<file path="config.mk">
export PLATFORM = asap7
export DESIGN_NAME = cpu_int_seq
export DESIGN_NICKNAME = d
export VERILOG_FILES = /design/src/rtl/cpu_int_seq.sv
export SDC_FILE = /design/constraint.sdc
export NUM_CORES = 1
export LEC_CHECK = 0
export ABC_AREA = 1
export BUFFER_PORTS_ARGS = -buffer_cell BUFx2_ASAP7_75t_R
export CORE_UTILIZATION = 40
export CORNER = BC
export DETAILED_ROUTE_END_ITERATION = 12
export HOLD_SLACK_MARGIN = 12.0
export PLACE_DENSITY_LB_ADDON = 0.08
export SETUP_SLACK_MARGIN = 2.0
export SYNTH_ARGS = -nofsm -noshare
export SYNTH_HDL_FRONTEND = slang
export SYNTH_SLANG_ARGS = --single-unit
</file>
<file path="constraint.sdc">
# times in ps, capacitances in fF
create_clock -name clk -period 620 [get_ports clk]
set_input_delay 186 -clock clk [delete_from_list [all_inputs] [get_ports clk]]
set_output_delay 186 -clock clk [all_outputs]
set_load 2 [all_outputs]
</file>
<file path="src/rtl/cpu_int_seq.sv">
// cpu_int_seq: fixed-priority RST/NMI/IRQ/BRK sequencer that injects vector words and stalls fetch/decode.
// Optional CPU_INT_NEST_EN selects per-priority IRQ nesting; undefined gives single-level in-service.
module cpu_int_seq #(
  parameter int          NUM_IRQ  = 4,
  parameter logic [15:0] VEC_BASE = 16'hFFE0,
  parameter logic [15:0] IR_RST   = 16'h132C,
  parameter logic [15:0] IR_INT   = 16'h8322
) (
  input  logic               clk,
  input  logic               a_rst,
  input  logic               rst,
  input  logic               nmi,
  input  logic [NUM_IRQ-1:0] irq,
  input  logic [NUM_IRQ-1:0] irq_en,
  input  logic               irq_dis,
  input  logic               brk,
  input  logic               op_wai,
  input  logic               op_stp,
  input  logic               op_rti,
  input  logic               feed_ack,
  input  logic               sf_busy,
  input  logic               sf_rdy,
  output logic [15:0]        int_ir,
  output logic [15:0]        int_k,
  output logic               nmi_ack,
  output logic [NUM_IRQ-1:0] irq_ack,
  output logic [NUM_IRQ-1:0] in_service,
  output logic               replace_ir,
  output logic               replace_k,
  output logic               hold_fetch,
  output logic               hold_decode
);
  typedef enum logic [2:0] {
    RESET  = 3'd0,
    VECTOR = 3'd1,
    SKIP   = 3'd2,
    RUN    = 3'd3,
    FLAGW  = 3'd4,
    WAITI  = 3'd6,
    STOP   = 3'd7
  } state_t;
  state_t state, next_state;
  logic [3:0] slot, win, irq_idx;
  logic nmi_q, nmi_pend, acc;
  logic [NUM_IRQ-1:0] blk, pend, irq_el, irq_first, is_clr, is_set;
  logic take, wake, enter_vec, ack_ok, rst_clr, nmi_ack_nxt, in_reset;
  // blk[i]: IRQ i is shadowed by an in-service line of equal or higher priority
  always_comb begin
    acc = 1'b0;
    blk = '0;
    irq_idx = '0;
    for (int i = 0; i < NUM_IRQ; i++) begin
      acc = acc | in_service[i];
`ifdef CPU_INT_NEST_EN
      blk[i] = acc;
`else
      blk[i] = |in_service;
`endif
    end
    pend = irq & irq_en & ~blk;
    irq_el = pend & {NUM_IRQ{~irq_dis}};
    irq_first = irq_el & (~irq_el + NUM_IRQ'(1));
    for (int i = NUM_IRQ - 1; i >= 0; i--)
      if (irq_el[i]) irq_idx = 4'(i);
    win = rst ? 4'd2 : nmi_pend ? 4'd1 : (|irq_el) ? 4'd3 + irq_idx : 4'd0;
    take = rst | nmi_pend | (|irq_el) | brk;
    wake = take | (|pend);
  end
  always_comb begin
    next_state = VECTOR;
    case (state)
      VECTOR:  next_state = feed_ack ? SKIP : VECTOR;
      SKIP:    next_state = feed_ack ? RUN : SKIP;
      RUN:     next_state = sf_busy ? FLAGW : (take && feed_ack) ? VECTOR :
                            op_stp ? STOP : op_wai ? WAITI : RUN;
      FLAGW:   next_state = sf_rdy ? RUN : FLAGW;
      WAITI:   next_state = take ? VECTOR : wake ? RUN : WAITI;
      STOP:    next_state = rst ? VECTOR : STOP;
      default: next_state = VECTOR;
    endcase
  end
  // only vectoring out of RUN/WAITI can carry an NMI or IRQ; RESET/STOP always vector to slot 2
  always_comb begin
    in_reset = !(state inside {VECTOR, SKIP, RUN, FLAGW, WAITI, STOP});
    enter_vec = (next_state == VECTOR) && (state != VECTOR);
    ack_ok = enter_vec && (state == RUN || state == WAITI) && !rst;
    rst_clr = enter_vec && rst;
    nmi_ack_nxt = ack_ok && nmi_pend;
    is_set = (ack_ok && !nmi_pend) ? irq_first : '0;
`ifdef CPU_INT_NEST_EN
    is_clr = op_rti ? in_service & (~in_service + NUM_IRQ'(1)) : '0;
`else
    is_clr = op_rti ? '1 : '0;
`endif
  end
  always_ff @(posedge clk or negedge a_rst) begin
    if (!a_rst) begin
      state <= RESET;
      slot <= 4'd2;
      in_service <= '0;
      nmi_pend <= 1'b0;
      nmi_q <= 1'b0;
      nmi_ack <= 1'b0;
      irq_ack <= '0;
    end else begin
      state <= next_state;
      slot <= in_reset ? 4'd2 : enter_vec ? win : slot;
      in_service <= rst_clr ? '0 : (in_service & ~is_clr) | is_set;
      nmi_pend <= !rst_clr && ((nmi_pend && !nmi_ack_nxt) || (nmi && !nmi_q));
      nmi_q <= nmi;
      nmi_ack <= nmi_ack_nxt;
      irq_ack <= is_set;
    end
  end
  assign int_ir = (slot == 4'd2) ? IR_RST : IR_INT;
  assign int_k = VEC_BASE + {11'd0, slot, 1'b0};
  assign replace_ir = (state == VECTOR);
  assign replace_k = (state == VECTOR);
  assign hold_fetch = !a_rst || (next_state != RUN);
  assign hold_decode = !a_rst || ((next_state != RUN) && (next_state != VECTOR));
endmodule

</file>
# [After elaboration in Yosys (flattened, before gate mapping)]
# Cells that the tools add are included.
[word_totals] input_bits=20 register_bits=18 word_cells=86
[op_classes] bitwise_logic=14 n_reduce_logical=27 mux=24 add_sub_neg=3 eq_ne=11
[op_table] cell="$mux 4" n=9
[op_table] cell="$mux 3" n=8
[op_table] cell="$and 4x4->4" n=5
[op_table] cell="$pmux 3 s6" n=1
[op_table] cell="$mux 16" n=1
[op_table] cell="$not 4->4" n=3
[op_table] cell="$reduce_or 4->1" n=3
[op_table] cell="$logic_and 1x1->1" n=11
[op_table] cell="$eq 3x3->1 const B" n=3
[op_table] cell="$mux 2" n=4
[op_table] cell="$add 6x6->7 const A" n=1
[op_table] cell="$logic_not 1->1" n=7
[op_table] cell="$eq 3x1->1 const B" n=2
[op_table] cell="$eq 3x2->1 const B" n=2
[op_table] cell="$ne 3x1->1 const B" n=2
[op_table] cell="$reduce_bool 6->1" n=1
[op_table] cell="$add 2x4->4 const A" n=1
[op_table] cell="$add 4x1->4 const B" n=1
[op_table] cell="$eq 4x2->1 const B" n=1
[op_table] cell="$logic_or 1x1->1" n=4
[op_table] cell="$or 1x1->1" n=4
[op_table] cell="$or 4x4->4" n=1
[op_table] cell="$ne 3x2->1 const B" n=1
[op_table] cell="$reduce_bool 2->1" n=1
[op_table] cell="2 further kinds" n=2

# [Logic depth before layout (Yosys ltp)]
# Gate-level depths: netlist (run 1).
[depth] word_depth=20 ltp_mapped=12

# [Worst setup path after synthesis (run 1)]
# No wires, ideal clock.
[synth_path] path_type="input to output" from="input irq[3]" to="output hold_fetch" t_arrival_ps=318.8 n_path_buf=0 path_stages=11 path_slack_ps=115.2 cell_sequence="NAND2x1 > NAND2x1 > OAI21x1 > NAND2x1 > NAND2x1 > NAND2x1 > AOI21x1 > INVx2 > NAND2x1 > NOR2x1 > NAND2x1"
[synth_via] elab_chain_cells=12 elab_cells_between_ends=16
[synth_lines] item="start: declaration" line_no="13" rtl="input logic [NUM_IRQ-1:0] irq,"
[synth_lines] item="$and 4x4->4 * (2 in a row)" line_no="60" rtl="pend = irq & irq_en & ~blk;"
[synth_lines] item="$and 4x4->4" line_no="61" rtl="irq_el = pend & {NUM_IRQ{~irq_dis}};"
[synth_lines] item="$reduce_or 4->1" line_no="66" rtl="take = rst | nmi_pend | (|irq_el) | brk;"
[synth_lines] item="$or 1x1->1 (2 in a row)" line_no="66"
[synth_lines] item="$or 1x1->1 or $logic_and 1x1->1 (tied branches)" line_no="67, 74"
[synth_lines] item="$mux 3, on equally long branches (2 in a row)" line_no="77, 74"
[synth_lines] item="$pmux 3 s6 *" line_no="71" rtl="case (state)"
[synth_lines] item="named net next_state[0]" line_no="42" rtl="state_t state, next_state;"
[synth_lines] item="$ne 3x2->1 *" line_no="119" rtl="assign hold_fetch = !a_rst || (next_state != RUN);"
[synth_lines] item="$logic_or 1x1->1 *" line_no="119"
[synth_lines] item="end: declaration" line_no="30" rtl="output logic hold_fetch,"
# Mark *: on every way through the listed nets, which the timed path passes. The rest lies on a longest branch.

# [Worst setup path in the final report (run 1)]
[layout_path] from="input rst" to="output hold_fetch"
[layout_via] elab_chain_cells=9 elab_cells_between_ends=13
[layout_lines] item="start: declaration" line_no="11" rtl="input logic rst,"
[layout_lines] item="$or 1x1->1 * (3 in a row)" line_no="66"
[layout_lines] item="$or 1x1->1 or $logic_and 1x1->1 (tied branches)" line_no="67, 74"
[layout_lines] item="$mux 3, on equally long branches (2 in a row)" line_no="77, 74"
[layout_lines] item="$pmux 3 s6 *" line_no="71"
[layout_lines] item="named net next_state[0]" line_no="42"
[layout_lines] item="$ne 3x2->1 *" line_no="119"
[layout_lines] item="$logic_or 1x1->1 *" line_no="119"
# Marks and branches as above.

==> results.txt, run 1 <==
R2R depth: 11
share of cells above drive strength 1: 29.5%
Slew @ Worst Pin: 68.7 ps
setup TNS: 0 ps
setup ws final: 79.4 ps
largest net degree at the start of global routing: 19
Hold Path Class: reg -> reg
fin cells: 296
Synth Instances: 191
worst path arrival time: 355 ps
final clock skew: 2.45 ps
clock buffer depth: 2
Routed Antenna Nets: 0
cts repair resizes: 0
hold path depth: 1
Worst R2R Start: state[2]
CTS Sinks: 17
Pleak: 12.6 nW
Clock Latency Late Sink: 32 ps
crit end category: output port
Remaining Overflow, GRT: 0
outcome: completed
fmax: 1850 MHz
Buffers & Inverters on Critical Path: 5
final hold slack: 38.1 ps
hold_buf cts: 0
pre-CTS setup slack: 78.3 ps
final wirelength: 363 um
number of port buffers: 40
worst vdd ir: 1.66 mV
area share of fa/ha/maj cells after synthesis: 0%
XOR/XNOR Fraction of Synth Area: 0%
vias in the first global route: 1,368
post-route cell area: 25.5 um^2
drt wl/cell: 1.23 um
Compound-Gate Fraction of Synth Area: 13.7%
Final min period: 541 ps
Placed Cells: 292
Core ar.: 50.8 um^2
via count: 1,443
Root Buffer: BUFx2
CTS H-tree depth: 1
WP depth: 12
Residual DRC: 0
final hold viol count: 0
initial core utilization: 42.0%
die width: 9.30 um
Setup crit start: rst
Die ar.: 86.6 um^2
RR Endpoint: in_service[3]
mean area per synthesized cell: 0.112 um^2
Final Cycle Share: 87.2%
R2R setup slack: 380 ps
Final GP Congestion: 0.486
FILL cells: 320
CP delay by family, top: buffers and inverters
Worst setup endpoint: hold_fetch
top_reg_cell synth: DFFASRHQNx1
Area after DPL: 25.2 um^2
multi-input logic area: 10.5 um^2
number of antenna diodes: 0
fin nets: 265
1st-iter DRT viols: 23
Sequential Area: 6.44 um^2
synthesized area: 21.3 um^2
Setup-failing EPs final: 0
Synth Register Bits: 17
CTS tree: done
first-pass GRT wire length: 575 um
Die Ht: 9.30 um
Netlist cell types: 29
Slew HR: 78.5%
Worst EP required: 434 ps
post-synthesis simple-gate area fraction: 35.7%
first drt pass iteration count: 2
Max Slew Vio Count: 0
cell row count: 26
post-layout util: 50.2%
type of origin of the critical path: input port
CP max stage delay: 25 ps
Yosys warning count: 1
async set or reset register ratio after synthesis: 100%
CTS Buf Count: 3
HPWL after detailed placement: 331 um
IO Pins: 65
area grow syn2layout: 19.5%
slowest stage cell, crit path: AND3x4
PnR Total Power: 231 uW
largest family of logic cells by synthesized area: simple AND/OR/NAND/NOR gates
CP Max Fanout: 4
sequential-to-total area share from yosys stat: 30.2%
Cell Chain, Critical Path: BUFx2, INVx1, AND3x4, INVx2, AOI21x1, OAI21x1, AOI21x1, INVx2, NAND2x1, NOR2x1, NAND2x1, BUFx2
vias per cell: 4.88
Hold Crit Start: slot[1]
Total Routing Usage GR: 5.16%
Clk pin slew, worst setup/hold paths: 21 ps
kind of critical path: in -> out
RSZ-0062 raised after global routing: no
max capacitance violation total: 0
Cell Pwr Density: 9050 mW/mm^2
Setup Buffers After CTS: 0
## Yosys cell counts, types with 3 or more instances
master | count | area share, %
AO21x1 | 5 | 2.0
NAND2x1 | 25 | 10
AOI21x1 | 9 | 4.9
NOR2x2 | 4 | 2.7
INVx1 | 37 | 7.6
BUFx2 | 28 | 9.6
NOR2x1 | 13 | 5.3
OA211x2 | 3 | 1.6
INVx2 | 4 | 1.1
AND3x1 | 5 | 2.0
NAND3x1 | 6 | 4.5
DFFASRHQNx1 | 17 | 30
OAI21x1 | 8 | 4.4
AND2x2 | 9 | 3.7
## layout by cell type, fill, tap and decap left out
master,n
BUFx2,44
INVx1,37
TIEHIx1,31
NAND2x1,25
DFFASRHQNx1,17
NOR2x1,13
TIELOx1,10
AOI21x1,9
AND2x2,9
OAI21x1,8
NAND3x1,6
AND3x1,5
AO21x1,5
NOR2x2,4
INVx2,4
OA211x2,3
INVx3,2
NAND2x2,2
OR4x1,2
AND3x4,1
OR3x1,1
OAI22x1,1
NOR3x2,1
AND5x1,1
AND4x1,1
AND2x4,1
OR2x2,1
## per-layer routing
metal  wire length [um]  GRT usage, %  vias to the layer above  share of wire [%]
M1                    -             -                      614                  -
M2                  155          11.3                      722                 43
M3                  145          8.83                       80                 40
M4                   40          2.58                       27                 11
M5                   22          2.84                        0                6.1
M6                    0             0                        0                  0
M7                    0             0                        -                  0
## registers in the layout (all words and copies together), names as in the netlist
name,flops
nmi_ack,1
nmi_pend,1
irq_ack,4
nmi_q,1
slot,3
in_service,4
state,3
## cells by family (layout without fill, tap and decap cells)
| group | Yosys count | in the layout |
|---|---|---|
| and+or+nand+nor | 73 | 73 |
| buffers and inverters | 73 | 87 |
| AOI/OAI and AO/OA | 26 | 26 |
| DFF | 17 | 17 |
| other | 2 | 41 |
## power by group
group / total [mW] / internal (mW) / switching, mW
combinational: 0.151 / 0.0568 / 0.0944
clock: 0.0210 / 0.00862 / 0.0124
sequential: 0.0585 / 0.0416 / 0.0169
total: 0.231 / 0.107 / 0.124
## worst min-delay path by stage
stage | endpoint | slack, ps
after floorplan | slot[1] | 37
after CTS | slot[1] | 39
final | slot[1] | 38
after global routing | slot[1] | 41
after global placement | slot[1] | 39
after detailed placement | slot[1] | 39
## area by class of cell
| class | instances | area share [%] |
|---|---|---|
| Clock buffer | 4 | 1.14 |
| Inverter | 43 | 7.83 |
| Multi-Input combinational cell | 99 | 41.3 |
| Sequential cell | 17 | 25.3 |
| Tap cell | 52 | 5.95 |
| Tie cell | 41 | 7.03 |
| Timing Repair Buffer | 40 | 11.4 |
(Power assumes the default switching activity.)
==> run 2: changes to the inputs <==
Settings changed: CORE_UTILIZATION 40 to 50.
==> run 2 against run 1 <==
  * Setup slack worse by 0.31 ps
  * Clock skew rose by 0.83 ps
  * Non-clock buffer count did not move
  * Sequential share of layout area up 0.17 points
  * Worst hold slack improved by 0.13 ps
  * First-iteration DRC count shrank 22%
  * Final cell count down 2.0%
  * Global-route usage is 1.3 points higher
  * Via count shrank 1.8%
  * Count of clock-buffer cells in the layout stayed put
  * Critical path type unchanged
  * Register-to-register slack improved by 2 ps
  * Sequential cell count did not move
==> results.txt, run 2 (synthesized netlist as in run 1, its figures left out) <==
outcome: completed
Routed Antenna Nets: 0
RSZ-0062 raised after global routing: no
1st-iter DRT viols: 18
R2R depth: 11
crit end category: output port
max capacitance violation total: 0
first-pass GRT wire length: 583 um
CTS Buf Count: 3
Final min period: 541 ps
Remaining Overflow, GRT: 0
Cell Pwr Density: 9090 mW/mm^2
vias per cell: 4.89
vias in the first global route: 1,393
CP Max Fanout: 4
fmax: 1850 MHz
Total Routing Usage GR: 6.44%
worst path arrival time: 355 ps
Slew HR: 78.5%
largest net degree at the start of global routing: 19
hold_buf cts: 0
hold path depth: 1
CTS H-tree depth: 1
Largest regs: in_service (4), irq_ack (4)
PnR Total Power: 230 uW
CTS Sinks: 17
kind of critical path: in -> out
CTS tree: done
type of origin of the critical path: input port
number of antenna diodes: 0
HPWL after detailed placement: 326 um
Setup-failing EPs final: 0
die width: 8.53 um
drt wl/cell: 1.21 um
Core ar.: 40.2 um^2
Slew @ Worst Pin: 68.9 ps
Final GP Congestion: 0.477
cell row count: 23
final wirelength: 352 um
Final Cycle Share: 87.2%
IO Pins: 65
cts repair resizes: 0
number of port buffers: 40
commonest cells after routing, fill and taps aside: BUFx2 (44), INVx1 (37), TIEHIx1 (31)
Worst EP required: 434 ps
Hold Path Class: reg -> reg
initial core utilization: 53.0%
area grow syn2layout: 18.6%
Root Buffer: BUFx2
first drt pass iteration count: 2
Clock Latency Late Sink: 33 ps
worst vdd ir: 3.56 mV
setup TNS: 0 ps
final clock skew: 3.28 ps
Clk pin slew, worst setup/hold paths: 20 ps
via count: 1,417
fin nets: 265
final hold viol count: 0
Pleak: 12.6 nW
Setup Buffers After CTS: 0
Die ar.: 72.8 um^2
share of cells above drive strength 1: 29.5%
Max Slew Vio Count: 0
Residual DRC: 0
clock buffer depth: 2
commonest non-fill, non-tap cell in the layout: BUFx2
Die Ht: 8.53 um
-- run 2: cell counts in the layout (fill, tap and decap cells not counted) --
No cell type changed its count.
-- run 2: final timing paths --
kind	from	endpoint	slack, ps
setup / recovery	rst	hold_fetch	79
hold / removal	slot[1]	slot[1]	38
setup reg to reg	state[2]	in_service[3]	382
hold reg to reg	slot[1]	slot[1]	38
max in group asynchronous	a_rst	slot[1]	429
min in group asynchronous	a_rst	in_service[3]	157
-- run 2: layer usage --
metal | GRT usage (%) | routed length, um | vias to the layer above
M7 | 0 | 0 | -
M5 | 4.53 | 31 | 0
M1 | - | - | 614
M3 | 10.3 | 137 | 74
M4 | 2.90 | 41 | 28
M2 | 14.5 | 141 | 701
M6 | 0 | 0 | 0
-- run 2: report_power, final --
group	switching, mW	leakage [nW]	total [mW]	internal [mW]
logic	0.0942	10.6	0.151	0.0567
clock network	0.0123	0.174	0.0209	0.00862
registers	0.0168	1.80	0.0584	0.0416
total	0.123	12.6	0.230	0.107
-- run 2: per-stage QoR --
stage	hold WS, ps	utilization, %	std cells	cell area (um^2)	setup slack, ps
after global routing	40.5	62.9	290	25.3	71.5
after floorplan	36.9	-	230	23.1	115
final	38.2	62.9	290	25.3	79.1
after global placement	38.2	62.2	286	25.0	79.3
after CTS	38.5	62.9	290	25.3	78.4
after detailed placement	38.5	62.2	286	25.0	78.0
-- run 2: layout make-up --
cell class / instances / area [um^2]
Clock buffer: 4 / 0.292
Fill cell: 261 / 14.9
Inverter: 43 / 2.00
Multi-Input combinational cell: 99 / 10.5
Sequential cell: 17 / 6.44
Tap cell: 46 / 1.34
Tie cell: 41 / 1.79
Timing Repair Buffer: 40 / 2.92
-- run 2: critical path, cell delays in order --
cell     delay [ps]
BUFx2            15
INVx1            15
AND3x4           25
INVx2             6
AOI21x1          12
OAI21x1          10
AOI21x1          24
INVx2            10
NAND2x1          10
NOR2x1           14
NAND2x1           9
BUFx2            16
